File: src/rtl/ldl_rr_arbiter_lock_if.sv
// Request/grant bundle between requesters and the round-robin lock arbiter.
// The master drives enable and requests; the slave (arbiter) returns the grant.
interface ldl_rr_arbiter_lock_if #(
    parameter int ID_WIDTH = 2,
    parameter int REQ_NUM  = 1 << ID_WIDTH
);
    logic                en;
    logic [REQ_NUM-1:0]  req;
    logic [REQ_NUM-1:0]  gnt;
    logic [ID_WIDTH-1:0] gnt_id;
    logic                gnt_valid;
    logic                timeout;

    modport master (
        output en,
        output req,
        input  gnt,
        input  gnt_id,
        input  gnt_valid,
        input  timeout
    );

    modport slave (
        input  en,
        input  req,
        output gnt,
        output gnt_id,
        output gnt_valid,
        output timeout
    );
endinterface

File: src/rtl/ldl_rr_arbiter_lock.sv
// Registered round-robin arbiter with grant locking and an optional hold limit.
// A grant stays with its owner while it keeps requesting, up to MAX_HOLD cycles.
module ldl_rr_arbiter_lock #(
    parameter int ID_WIDTH   = 2,
    parameter int REQ_NUM    = 1 << ID_WIDTH,
    parameter int MAX_HOLD   = 0,
    parameter int HOLD_WIDTH = 8
) (
    input  logic                  clk,
    input  logic                  rst_n,
    ldl_rr_arbiter_lock_if.slave  bus
);

    typedef enum logic {
        IDLE = 1'b0,
        BUSY = 1'b1
    } state_t;

    localparam int                    HOLD_LAST_I = (MAX_HOLD == 0) ? 0 : MAX_HOLD - 1;
    localparam logic [HOLD_WIDTH-1:0] HOLD_LAST   = HOLD_WIDTH'(HOLD_LAST_I);
    localparam logic                  HOLD_LIMIT  = (MAX_HOLD != 0);

    state_t              state_q, state_n;
    logic [REQ_NUM-1:0]  gnt_q, gnt_n;
    logic [ID_WIDTH-1:0] gnt_id_q, gnt_id_n;
    logic [ID_WIDTH-1:0] ptr_q, ptr_n;
    logic [HOLD_WIDTH-1:0] cnt_q, cnt_n;
    logic                timeout_q, timeout_n;

    logic                owner_req;
    logic                expire;
    logic [REQ_NUM-1:0]  cand;

    // Lowest set bit at or above the pointer; falls back to lowest set bit overall.
    function automatic logic [REQ_NUM-1:0] sel_onehot(
        input logic [REQ_NUM-1:0]  r,
        input logic [ID_WIDTH-1:0] p
    );
        logic [REQ_NUM-1:0] m;
        logic [REQ_NUM-1:0] pick;
        logic               found;
        m = '0;
        for (int i = 0; i < REQ_NUM; i++) begin
            m[i] = r[i] && (i >= int'(p));
        end
        if (m == '0) begin
            m = r;
        end
        pick  = '0;
        found = 1'b0;
        for (int i = 0; i < REQ_NUM; i++) begin
            if (m[i] && !found) begin
                pick[i] = 1'b1;
                found   = 1'b1;
            end
        end
        return pick;
    endfunction

    function automatic logic [ID_WIDTH-1:0] onehot_to_id(input logic [REQ_NUM-1:0] oh);
        logic [ID_WIDTH-1:0] id;
        id = '0;
        for (int i = 0; i < REQ_NUM; i++) begin
            if (oh[i]) begin
                id = id | ID_WIDTH'(i);
            end
        end
        return id;
    endfunction

    function automatic logic [ID_WIDTH-1:0] next_ptr(input logic [ID_WIDTH-1:0] id);
        logic [ID_WIDTH-1:0] p;
        if (int'(id) >= REQ_NUM - 1) begin
            p = '0;
        end else begin
            p = id + 1'b1;
        end
        return p;
    endfunction

    function automatic logic [HOLD_WIDTH-1:0] cnt_inc(input logic [HOLD_WIDTH-1:0] c);
        logic [HOLD_WIDTH-1:0] n;
        if (c == '1) begin
            n = c;
        end else begin
            n = c + 1'b1;
        end
        return n;
    endfunction

    // State register: every output is taken straight from these flops.
    always_ff @(posedge clk or negedge rst_n) begin
        if (!rst_n) begin
            state_q   <= IDLE;
            gnt_q     <= '0;
            gnt_id_q  <= '0;
            ptr_q     <= '0;
            cnt_q     <= '0;
            timeout_q <= 1'b0;
        end else begin
            state_q   <= state_n;
            gnt_q     <= gnt_n;
            gnt_id_q  <= gnt_id_n;
            ptr_q     <= ptr_n;
            cnt_q     <= cnt_n;
            timeout_q <= timeout_n;
        end
    end

    // gnt is one-hot, so masking req with it yields the owner's own request.
    assign owner_req = |(gnt_q & bus.req);
    assign expire    = HOLD_LIMIT && owner_req && (cnt_q == HOLD_LAST);

    always_comb begin
        state_n   = state_q;
        gnt_n     = gnt_q;
        ptr_n     = ptr_q;
        cnt_n     = cnt_q;
        timeout_n = 1'b0;
        cand      = bus.req;
        case (state_q)
            IDLE: begin
                if (bus.en && (|bus.req)) begin
                    gnt_n   = sel_onehot(bus.req, ptr_q);
                    cnt_n   = '0;
                    state_n = BUSY;
                end
            end
            BUSY: begin
                if (owner_req && !expire) begin
                    cnt_n = cnt_inc(cnt_q);
                end else begin
                    // Release or expiry: rotate past the owner and try a same-edge handover.
                    ptr_n     = next_ptr(gnt_id_q);
                    timeout_n = expire;
                    cand      = expire ? (bus.req & ~gnt_q) : bus.req;
                    cnt_n     = '0;
                    if (bus.en && (|cand)) begin
                        gnt_n   = sel_onehot(cand, ptr_n);
                        state_n = BUSY;
                    end else begin
                        gnt_n   = '0;
                        state_n = IDLE;
                    end
                end
            end
            default: begin
                gnt_n   = '0;
                cnt_n   = '0;
                state_n = IDLE;
            end
        endcase
        gnt_id_n = onehot_to_id(gnt_n);
    end

    always_comb begin
        bus.gnt       = gnt_q;
        bus.gnt_id    = gnt_id_q;
        bus.gnt_valid = |gnt_q;
        bus.timeout   = timeout_q;
    end

endmodule

File: src/flat_wrapper.sv
// flat-port wrapper written by rule: the top's interface ports become plain ports
module ldl_rr_arbiter_lock_flat 
#(
    parameter int ID_WIDTH   = 2,
    parameter int REQ_NUM    = 1 << ID_WIDTH,
    parameter int MAX_HOLD   = 0,
    parameter int HOLD_WIDTH = 8
)
  (clk, rst_n, bus_en, bus_req, bus_gnt, bus_gnt_id, bus_gnt_valid, bus_timeout);
  ldl_rr_arbiter_lock_if #(.ID_WIDTH(ID_WIDTH), .REQ_NUM(REQ_NUM)) bus_i ();
  input  logic clk;
  input  logic rst_n;
  input wire logic [$bits(bus_i.en)-1:0] bus_en;
  input wire logic [$bits(bus_i.req)-1:0] bus_req;
  output wire logic [$bits(bus_i.gnt)-1:0] bus_gnt;
  output wire logic [$bits(bus_i.gnt_id)-1:0] bus_gnt_id;
  output wire logic [$bits(bus_i.gnt_valid)-1:0] bus_gnt_valid;
  output wire logic [$bits(bus_i.timeout)-1:0] bus_timeout;
  assign bus_i.en = bus_en;
  assign bus_i.req = bus_req;
  assign bus_gnt = bus_i.gnt;
  assign bus_gnt_id = bus_i.gnt_id;
  assign bus_gnt_valid = bus_i.gnt_valid;
  assign bus_timeout = bus_i.timeout;
  ldl_rr_arbiter_lock #(.ID_WIDTH(ID_WIDTH), .REQ_NUM(REQ_NUM), .MAX_HOLD(MAX_HOLD), .HOLD_WIDTH(HOLD_WIDTH)) u_core (.clk(clk), .rst_n(rst_n), .bus(bus_i));
endmodule
File: config.mk
export PLATFORM = ihp-sg13g2
export DESIGN_NAME = ldl_rr_arbiter_lock_flat
export DESIGN_NICKNAME = d
export VERILOG_FILES = /design/src/rtl/ldl_rr_arbiter_lock_if.sv /design/src/rtl/ldl_rr_arbiter_lock.sv /design/src/flat_wrapper.sv
export SDC_FILE = /design/constraint.sdc
export NUM_CORES = 1
export LEC_CHECK = 0
export CAP_MARGIN = 20
export CORE_AREA = 24 24 87 90
export CTS_CLUSTER_DIAMETER = 80
export DETAILED_ROUTE_END_ITERATION = 16
export DIE_AREA = 0 0 111 114
export DONT_BUFFER_PORTS = 1
export PLACE_DENSITY_LB_ADDON = 0.25
export SYNTH_ARGS = -nofsm -noshare
export SYNTH_HDL_FRONTEND = slang
export SYNTH_SLANG_ARGS = --single-unit
File: constraint.sdc
create_clock -name clk -period 1.3 [get_ports clk]
set_input_delay 0.13 -clock clk [delete_from_list [all_inputs] [get_ports clk]]
set_output_delay 0.13 -clock clk [all_outputs]
set_load 0.1 [all_outputs]
### Yosys cells after proc, flatten, opt, wreduce, memory -nomap -nowiden

Index checks and enable logic that the tools add are counted.
W data, S select, Z words.

| word-level totals | value |
|---|---|
| register bits | 9 |
| input bits | 7 |
| output and inout port bits | 8 |

| operators by class | value |
|---|---|
| $add $sub $neg | 1 |
| order comparisons | 7 |
| equality and inequality tests | 2 |
| multiplexer cells | 47 |
| bitwise operators | 3 |
| reductions and logical operators | 26 |

Operators by type and width:

| operator | number |
|---|---|
| $mux W4 | 8 |
| $mux W1 | 30 |
| $logic_and A1 B1 Y1 | 13 |
| $reduce_or A4 Y1 | 3 |
| $mux W2 | 5 |
| $ge A1 B2 Y1 const A | 4 |
| $logic_not A4 Y1 | 2 |
| $pmux W4 S2 | 1 |
| $logic_not A1 Y1 | 6 |
| $mux W3 | 2 |
| $and A4 B4 Y4 | 1 |
| $ge A2 B2 Y1 const A | 2 |
| $reduce_and A2 Y1 | 2 |
| $add A2 B1 Y2 const B | 1 |
| $ge A2 B2 Y1 const B | 1 |
| $ne A2 B1 Y1 const B | 1 |
| $ne A2 B2 Y1 const B | 1 |
| $not A1 Y1 | 2 |
| $pmux W1 S2 | 1 |

### Logic depth before layout (Yosys ltp)

Gate-level depths: netlist (run 1).

| depth | value |
|---|---|
| depth in word-level cells | 36 |
| mapped depth | 6 |

### Least setup slack after synthesis (run 1)

No wires, ideal clock.

| path | value |
|---|---|
| kind | register to register |
| start | register u_core.gnt_id_q[1], in the netlist u_core.bus.gnt_id[1] |
| end | register u_core.gnt_id_q[0], in the netlist u_core.bus.gnt_id[0] |
| arrival time | 1.189 ns |
| required time | 1.175 ns |
| setup slack | -0.015 ns |
| stages on the path, launching flop included | 6 |
| clock period less this slack | 1.315 ns |
| cell sequence | dfrbpq_1 -> nor2b_1 -> a22oi_1 -> a221oi_1 -> a22oi_1 -> nand4_1 |

| on the way | value |
|---|---|
| word-level cells in the longest chain between the ends | 34 |
| elaborated cells between the ends (all ways) | 42 |

RTL lines:

| element | line | text |
|---|---|---|
| start, declared | ldl_rr_arbiter_lock.sv:25 | `logic [ID_WIDTH-1:0] gnt_id_q, gnt_id_n;` |
| start signal, assigned | ldl_rr_arbiter_lock.sv:103 | `gnt_id_q <= gnt_id_n;` |
| $add A2 B1 Y2 / $ge A2 B2 Y1 (equally long branches) | ldl_rr_arbiter_lock.sv:76, ldl_rr_arbiter_lock.sv:73 |  |
| $mux W2 * | ldl_rr_arbiter_lock.sv:73 | `if (int'(id) >= REQ_NUM - 1) begin` |
| $mux W2 * | ldl_rr_arbiter_lock.sv:130 | `if (owner_req && !expire) begin` |
| $mux W2 * | ldl_rr_arbiter_lock.sv:121 | `case (state_q)` |
| $ge A1 B2 Y1 / $ge A2 B2 Y1 (equally long branches) | ldl_rr_arbiter_lock.sv:44 | `m[i] = r[i] && (i >= int'(p));` |
| $logic_and A1 B1 Y1 | ldl_rr_arbiter_lock.sv:44 |  |
| $logic_not A4 Y1 | ldl_rr_arbiter_lock.sv:46 | `if (m == '0) begin` |
| $mux W3 * | ldl_rr_arbiter_lock.sv:46 |  |
| (+19 left out) | -- |  |
| $logic_not A1 Y1 | ldl_rr_arbiter_lock.sv:52 | `if (m[i] && !found) begin` |
| $logic_and A1 B1 Y1 | ldl_rr_arbiter_lock.sv:52 |  |
| $mux W1 | ldl_rr_arbiter_lock.sv:52 |  |
| $mux W4 * | ldl_rr_arbiter_lock.sv:138 | `if (bus.en && (\|cand)) begin` |
| $mux W4 * | ldl_rr_arbiter_lock.sv:130 |  |
| $pmux W4 S2 * | ldl_rr_arbiter_lock.sv:121 |  |
| $mux W2 * | ldl_rr_arbiter_lock.sv:64 | `if (oh[i]) begin` |
| named net u_core.gnt_id_n[0] | ldl_rr_arbiter_lock.sv:25 |  |

The timed path passes the listed nets; every way through them passes the cells marked *. The select of a mux whose other input is x is not followed.
A chain may end at the register's enable or synchronous reset.

### Worst setup path in the final report (run 1)

| path | value |
|---|---|
| start | register u_core.gnt_id_q[0], in the netlist u_core.bus.gnt_id[0] |
| end | register u_core.gnt_id_q[0], in the netlist u_core.bus.gnt_id[0] |

Same word-level chain as after synthesis.

==> results of run 1 <==
[Yosys cell counts]
library cell	count
a21o_1	1
a21oi_1	2
a221oi_1	2
a22oi_1	6
and2_1	3
buf_1	1
buf_2	1
buf_8	1
dfrbpq_1	9
inv_1	6
mux2_1	2
nand2_1	10
nand2b_1	2
nand3_1	4
nand3b_1	1
nand4_1	2
nor2_1	3
nor2b_1	5
nor2b_2	1
nor3_1	2
nor4_1	1
o21ai_1	8
or2_1	1
or2_2	1
or4_1	2
tielo	1
[cells by family after synthesis]
| family | synth area share |
|---|---|
| buffers and inverters | 0.0659 |
| and+or+nand+nor | 0.315 |
| muxes | 0.0330 |
| other | 0.00659 |
| DFF | 0.400 |
| AOI/OAI and AO/OA | 0.179 |
[worst paths after layout]
kind	end	slack, ns	cells past startpoint
worst max register to register	u_core.bus.gnt_id[0]	0.24	5
min in group clk	u_core.bus.gnt[2]	0.11	2
worst max-delay path	u_core.bus.gnt_id[0]	0.24	5
max in group asynchronous	u_core.bus.gnt[0]	1.21	0
worst min-delay path	u_core.ptr_q[1]	0.06	0
worst min register to register	u_core.ptr_q[1]	0.33	2
[layout make-up]
cell class	count	share of cell area
Clock buffer	3	0.0234
Sequential cell	9	0.381
Inverter	6	0.0281
Tie cell	1	0.00625
Timing Repair Buffer	8	0.0562
Clock inverter	1	0.00469
Multi-Input combinational cell	59	0.500
[stage by stage]
stage | cell area [µm²] | hold slack (ns)
after detailed placement | 1130 | 0.235
after CTS | 1160 | 0.0611
final | 1160 | 0.0629
after floorplan | 1100 | 0.227
after global routing | 1160 | 0.0472
after global placement | 1130 | 0.235
[where the power goes]
group / switching (W) / internal, W
logic: 0.000559 / 0.000212
clock network: 0.0000606 / 0.0000482
registers: 0.0000805 / 0.000542
total: 0.000700 / 0.000802
[layer usage]
metal   GRT usage  wire length [µm]
Metal2     0.0748              1220
Metal3     0.0369              1010
Metal4          0                26
Metal5          0                 0
[cells in the final DEF, fill, tap and decap left out, types with 2 or more instances in the layout]
cell type / n
o21ai_1: 8
mux2_1: 2
nand4_1: 2
or4_1: 2
nor2b_1: 5
nand2_1: 10
nand2b_1: 2
and2_1: 3
buf_1: 7
buf_2: 3
a221oi_1: 2
inv_1: 7
a21oi_1: 2
nand3_1: 4
nor2_1: 3
a22oi_1: 6
nor3_1: 2
dfrbpq_1: 8
[state kept, by name, indices dropped and copies added, names as in the netlist]
signal             flops
u_core.bus.gnt         4
u_core.state_q         1
u_core.bus.gnt_id      2
u_core.ptr_q           2
[critical path, stage by stage, from the launching register on]
cell and delay, ns:
dfrbpq_1 0.24, nor2b_1 0.14, a22oi_1 0.10, a221oi_1 0.25, a22oi_1 0.13, nand4_1 0.07
==> results.ini, run 1 <==
[run_status]
status=finished, final reports clean

[timing]
fin_crit_ns=1.06
final-setup-viol-count=0
finalHoldViolations=0
fin_skew_ns=0.00653
relSlewSlack=0.831
slew_violations=0
fmax_mhz=948
rsz0062_at_grt=no
drv_fanout=0
fin_setup_tns_ns=0
tightest_slew_ns=0.424
fin_crit_sh=0.812
fin_ws_ns=0.245

[synthesis]
syn-num-nets=85
syn_area_per_cell_um2=14.1
synth.distinct_cells=26
netlist.top_cell.by_area=dfrbpq_1
synth_area_leaders=dfrbpq_1 (40%), nand2_1 (6.6%), o21ai_1 (6.6%)
synth-seq-area-share=0.400
ys_warn_count=1
synthCells=78
synth_area_um2=1100
ys_ff_latch=9
netlist.area_leader.share=0.400

[grt]
grt_pass1_vias=542
grt_use_total=0.0266
overflow=0
grt_max_degree=12
grt_pass1_wl_um=3560
antenna_found_initial=0

[job]
maxCapViolCount=0

[die]
io_pins=15
rows=16
die_y_um=114
initial_utilization=0.290
core_area_um2=3800
taps=0
chipWidth_um=111
dieArea_um2=12700

[cells_and_area]
seqCellArea_um2=443
final_core_utilization=0.305
multi_input_area_um2=581
fin_nets=95
area_delta_synth_final_pct=5.44
fill_cells=257
drive_gt1_frac=0.0805
diodes=0
fin_cells=87

[critical_path]
crit_required_ns=1.34
critPathMaxFanout=6
cp-end-kind=flip-flop
r2r-start=u_core.bus.gnt_id[0]
crit_path_start=u_core.bus.gnt_id[0]
criticalPathCategory=reg -> reg
critPathArrivalTime_ns=1.10
cp-start-kind=flip-flop

[drt]
post-route-drc-count=0
wire_per_inst_um=25.9
vias=550
wirelength_um=2260
final_antenna_net_count=0
viasPerCell=6.32
drtPass1Iterations=3
detail_route.iter0.violations=49

[min_path]
hold_class=in -> async

[clock_tree]
clock_path_buffers=2
insertion_delay_ns=0.16
cts_buffers=3
post_cts.repair.setup_buffers=0
tritoncts=built
cts.sink_count=9
cts_resized=0
ctsHtreeMaxLevel=1
cts-root-buf=buf_2
cts.clk_slew.worst_paths_ns=0.06
holdBufCountCts=0

[power]
leakagePower_nw=169
p_total_w=0.00150
cellPowerDensity_nw_per_um2=1290
ir_drop_uv=5960

[place]
dp_hpwl_um=1810
port_buffers=0
gp_congestion=0.496
placed_cells=83
dp_slack_ns=0.274

No activity file was read; power rests on OpenSTA's default activity.
==> run 2, diff against run 1 <==
==> constraint.sdc (replaced) <==
create_clock -name clk -period 1 [get_ports clk]
set_input_delay 0.1 -clock clk [delete_from_list [all_inputs] [get_ports clk]]
set_output_delay 0.1 -clock clk [all_outputs]
set_load 0.1 [all_outputs]
==> run 2 against run 1 <==
  * The flow now finishes with violations (negative setup slack)
  * First-iteration DRC count increased by 43%
  * Wire length increased by 16%
  * Clock skew decreased by 0.0047 ns
  * Combinational power increased by 66%
  * Clock power increased by 27%
  * Die area unchanged
  * Critical path type unchanged
  * Critical endpoint is now u_core.bus.gnt_id[1]
  * Largest power group unchanged
==> results.ini, run 2 (same netlist as run 1, synthesis figures left out) <==
[clock_tree]
cts-root-buf=buf_2
insertion_delay_ns=0.16
holdBufCountCts=0
clock_path_buffers=2
tritoncts=built
ctsHtreeMaxLevel=1
cts_buffers=3
cts.clk_slew.worst_paths_ns=0.05
cts.sink_count=9

[power]
p_total_w=0.00222
leakagePower_nw=156
ir_drop_uv=7930
cellPowerDensity_nw_per_um2=1640

[die]
io_pins=15
chipWidth_um=111
initial_utilization=0.290
taps=0
rows=16
die_y_um=114
core_area_um2=3800
dieArea_um2=12700

[critical_path]
r2r-start=u_core.bus.gnt[3]
cp-end-kind=flip-flop
cp-start-kind=flip-flop
criticalPathCategory=reg -> reg
rr_endpoint=u_core.bus.gnt_id[1]
critPathArrivalTime_ns=1.09
critPathMaxFanout=3
crit_required_ns=1.04
r2r_cells=6
regToRegSetupSlack_ns=-0.05

[drt]
post-route-drc-count=0
viasPerCell=6.15
vias=646
wirelength_um=2630
detail_route.iter0.violations=70
final_antenna_net_count=0
wire_per_inst_um=25.0
drtPass1Iterations=4

[place]
port_buffers=0
dp_slack_ns=-0.00877
dp_hpwl_um=1920
gp_congestion=0.502
placed_area_um2=1160

[run_status]
violations=negative setup slack
status=complete, but fails checks

[grt]
grt_pass1_vias=635
antenna_found_initial=0
grt_use_total=0.0298
grt_pass1_wl_um=4140
overflow=0
grt_max_degree=12

[timing]
fin_crit_ns=1.05
drv_fanout=0
final-setup-viol-count=4
slew_violations=0
relSlewSlack=0.831
fmax_mhz=949
fin_ws_ns=-0.0537
rsz0062_at_grt=yes
fin_crit_sh=1.05
fin_setup_tns_ns=-0.152
finalHoldViolations=0
fin_skew_ns=0.00188
tightest_slew_ns=0.424

[cells_and_area]
area_delta_synth_final_pct=22.7
final_cell_area_um2=1350
final_cell_mix=buf_1 (21), nand2_1 (10), o21ai_1 (8), dfrbpq_2 (8), inv_1 (7)
largest_reg_flops=4
final_common_cell=buf_1
diodes=0
drive_gt1_frac=0.200
fin_nets=113

[job]
maxCapViolCount=0

[min_path]
hold_class=in -> async

==> run 2: timing repair <==
item / CTS / global route
setup buffers: 13 / 4
pin swaps: 9 / 11
gates resized for setup: 5 / 3
endpoints found under the setup margin: 3 / 7
==> run 2: final cells by class <==
cell class,instances,area (µm²)
tie,1,7.26
inverter,6,32.7
multi-input combinational,59,591
clock buffer,3,27.2
fill,270,2450
sequential,9,455
clock inverter,1,5.44
timing repair buffer,26,232
==> run 2: worst max-delay path: stages (launching register included) <==
cell	delay (ns)
dfrbpq_2	0.20
a22oi_1	0.14
nand4_1	0.20
a221oi_1	0.21
buf_1	0.13
inv_1	0.03
nand3_1	0.04
==> run 2: routing by layer <==
layer	part of all wire	global-route usage	wire, µm	vias up
Metal2	0.55	0.0856	1450	286
Metal1	-	-	-	334
Metal4	0.049	0.00154	128	0
Metal3	0.40	0.0389	1050	26
Metal5	0	0	0	-
==> run 2: worst max-delay path by stage <==
stage,start,end,cells past startpoint,slack (ns)
finish,u_core.bus.gnt[3],u_core.bus.gnt_id[1],6,-0.05
global route,u_core.bus.gnt[3],u_core.bus.gnt_id[1],6,-0.12
detailed placement,u_core.ptr_q[1],u_core.bus.gnt_id[0],5,-0.009
global placement,u_core.bus.gnt[2],u_core.bus.gnt_id[0],5,-0.01
CTS,u_core.bus.gnt[0],u_core.bus.gnt_id[0],5,0.00007
floorplan,u_core.bus.gnt[1],u_core.bus.gnt_id[0],5,-0.11
==> run 2: power by group <==
group	internal [W]	switching (W)
sequential	0.000727	0.0000782
combinational	0.000452	0.000826
clock	0.0000625	0.0000757
==> run 2: metrics by stage <==
stage / instances / util / hold WS [ns]
2_1_floorplan: 78 / - / 0.197
3_3_place_gp: 84 / 0.304 / 0.203
3_5_place_dp: 84 / 0.304 / 0.203
4_1_cts: 101 / 0.342 / 0.0341
5_1_grt: 105 / 0.355 / 0.0164
6_report: 105 / 0.355 / 0.0380
==> run 3, diff against run 2 <==
--- a/config.mk
+++ b/config.mk
@@ -6,10 +6,10 @@
 export NUM_CORES = 1
 export LEC_CHECK = 0
 export CAP_MARGIN = 20
-export CORE_AREA = 24 24 87 90
+export CORE_AREA = 20 20 83 86
 export CTS_CLUSTER_DIAMETER = 80
 export DETAILED_ROUTE_END_ITERATION = 16
-export DIE_AREA = 0 0 111 114
+export DIE_AREA = 0 0 103 106
 export DONT_BUFFER_PORTS = 1
 export PLACE_DENSITY_LB_ADDON = 0.25
 export SYNTH_ARGS = -nofsm -noshare
==> run 3 against run 2 <==
  * The run still ends with negative setup slack unresolved
  * Power is 5.9% lower
  * Clock power hardly changed
  * Final cell count is 6.7% lower
  * Setup slack better by 0.021 ns
  * Critical path depth is 1 lower
  * Clock-buffer cell count stayed put
  * Sequential power is 0.7% lower
  * Combinational power is 9% lower
  * Register-to-register slack better by 0.02 ns
  * Fmax is 2.1% higher
  * Non-clock buffer count is 7 lower
  * Global-route usage hardly changed
  * Critical path type unchanged
==> results.ini, run 3 (same netlist as run 1, synthesis figures left out) <==
[timing]
fin_ws_ns=-0.0325
relSlewSlack=0.816
fin_crit_ns=1.03
final-setup-viol-count=4
fin_crit_sh=1.03
tightest_slew_ns=0.461
finalHoldViolations=0
rsz0062_at_grt=yes
slew_violations=0
fin_setup_tns_ns=-0.0610
drv_fanout=0
fmax_mhz=969
fin_skew_ns=0.000869

[clock_tree]
cts.sink_count=9
insertion_delay_ns=0.15
clock_path_buffers=2
holdBufCountCts=0
tritoncts=built
ctsHtreeMaxLevel=1
cts-root-buf=buf_2
cts_buffers=3
cts.clk_slew.worst_paths_ns=0.05

[die]
taps=0
die_y_um=106
dieArea_um2=10900
rows=16
io_pins=15
core_area_um2=3770
chipWidth_um=103
initial_utilization=0.292

[grt]
metal3_usage=0.0497
grt_max_degree=12
grt_use_total=0.0298
grt_pass1_wl_um=3550
antenna_found_initial=0
use_metal2=0.0726
grt_pass1_vias=595
overflow=0
top_usage_layer=Metal2
use_metal4=0

[cells_and_area]
final_core_utilization=0.340
final_cell_area_um2=1280
diodes=0
largest_reg_flops=4
fin_nets=106
fin_cells=98
final_common_cell=buf_1
area_delta_synth_final_pct=16.5
final_cell_mix=buf_1 (14), nand2_1 (10), o21ai_1 (8), dfrbpq_2 (7)
fill_cells=259
drive_gt1_frac=0.214

[place]
gp_congestion=0.493
port_buffers=0
dp_hpwl_um=1750
placed_cells=86
placed_area_um2=1170

[drt]
wirelength_um=2270
drtPass1Iterations=3
vias=594
final_antenna_net_count=0
post-route-drc-count=0
viasPerCell=6.06
wire_per_inst_um=23.1
detail_route.iter0.violations=21

[critical_path]
critPathArrivalTime_ns=1.07
criticalPathCategory=reg -> reg
cp-end-kind=flip-flop
regToRegSetupSlack_ns=-0.03
r2r_cells=5
critPathMaxFanout=4
crit_required_ns=1.03
cp-start-kind=flip-flop

[run_status]
status=complete, but fails checks
violations=negative setup slack

[min_path]
hold_class=in -> async

[power]
p_total_w=0.00209
cellPowerDensity_nw_per_um2=1630
leakagePower_nw=160
ir_drop_uv=6910

[job]
maxCapViolCount=0

==> run 3: worst max-delay path: stages (launching register included) <==
cell and delay, ns:
dfrbpq_2 0.20, a22oi_1 0.14, nand4_1 0.17, a221oi_1 0.19, a22oi_1 0.13, nand4_1 0.08
==> run 3: timing repair <==
item | CTS | global route
pin swaps | 1 | 7
setup buffers | 1 | 7
resized for setup | 2 | 4
setup endpoints to repair | 3 | 5
==> run 3: power breakdown <==
group	total, W	switching [W]	internal (W)
logic	0.00116	0.000790	0.000368
registers	0.000799	0.0000755	0.000723
clock network	0.000135	0.0000723	0.0000625
==> run 3: area by class of cell <==
cell class / count / area [µm²] / share of cell area
Multi-Input combinational cell: 59 / 591 / 0.461
Sequential cell: 9 / 454 / 0.354
Timing Repair Buffer: 19 / 163 / 0.127
Inverter: 6 / 34.5 / 0.0269
Clock buffer: 3 / 27.2 / 0.0212
Tie cell: 1 / 7.26 / 0.00566
Clock inverter: 1 / 5.44 / 0.00424
==> run 3: path summary, 6_finish.rpt <==
kind,start,end
worst max register to register,u_core.bus.gnt[1],u_core.bus.gnt_id[0]
worst min-delay path,rst_n,u_core.bus.gnt[2]
worst max-delay path,u_core.bus.gnt[1],u_core.bus.gnt_id[0]
worst min register to register,u_core.bus.gnt_id[0],u_core.ptr_q[0]
min in group clk,bus_req[2],u_core.bus.gnt[2]
max in group asynchronous,rst_n,u_core.state_q
==> run 3: routing by layer <==
layer,vias to the layer above,wire (µm)
Metal1,320,-
Metal2,267,1130
Metal4,0,44
Metal5,-,0
Metal3,7,1090
==> run 3: through the flow <==
step	hold slack (ns)	setup slack, ns
finish	0.0410	-0.0325
global route	0.0235	-0.0888
CTS	0.0384	0.00171
detailed placement	0.202	0.0243
global placement	0.201	0.0125
floorplan	0.197	-0.109
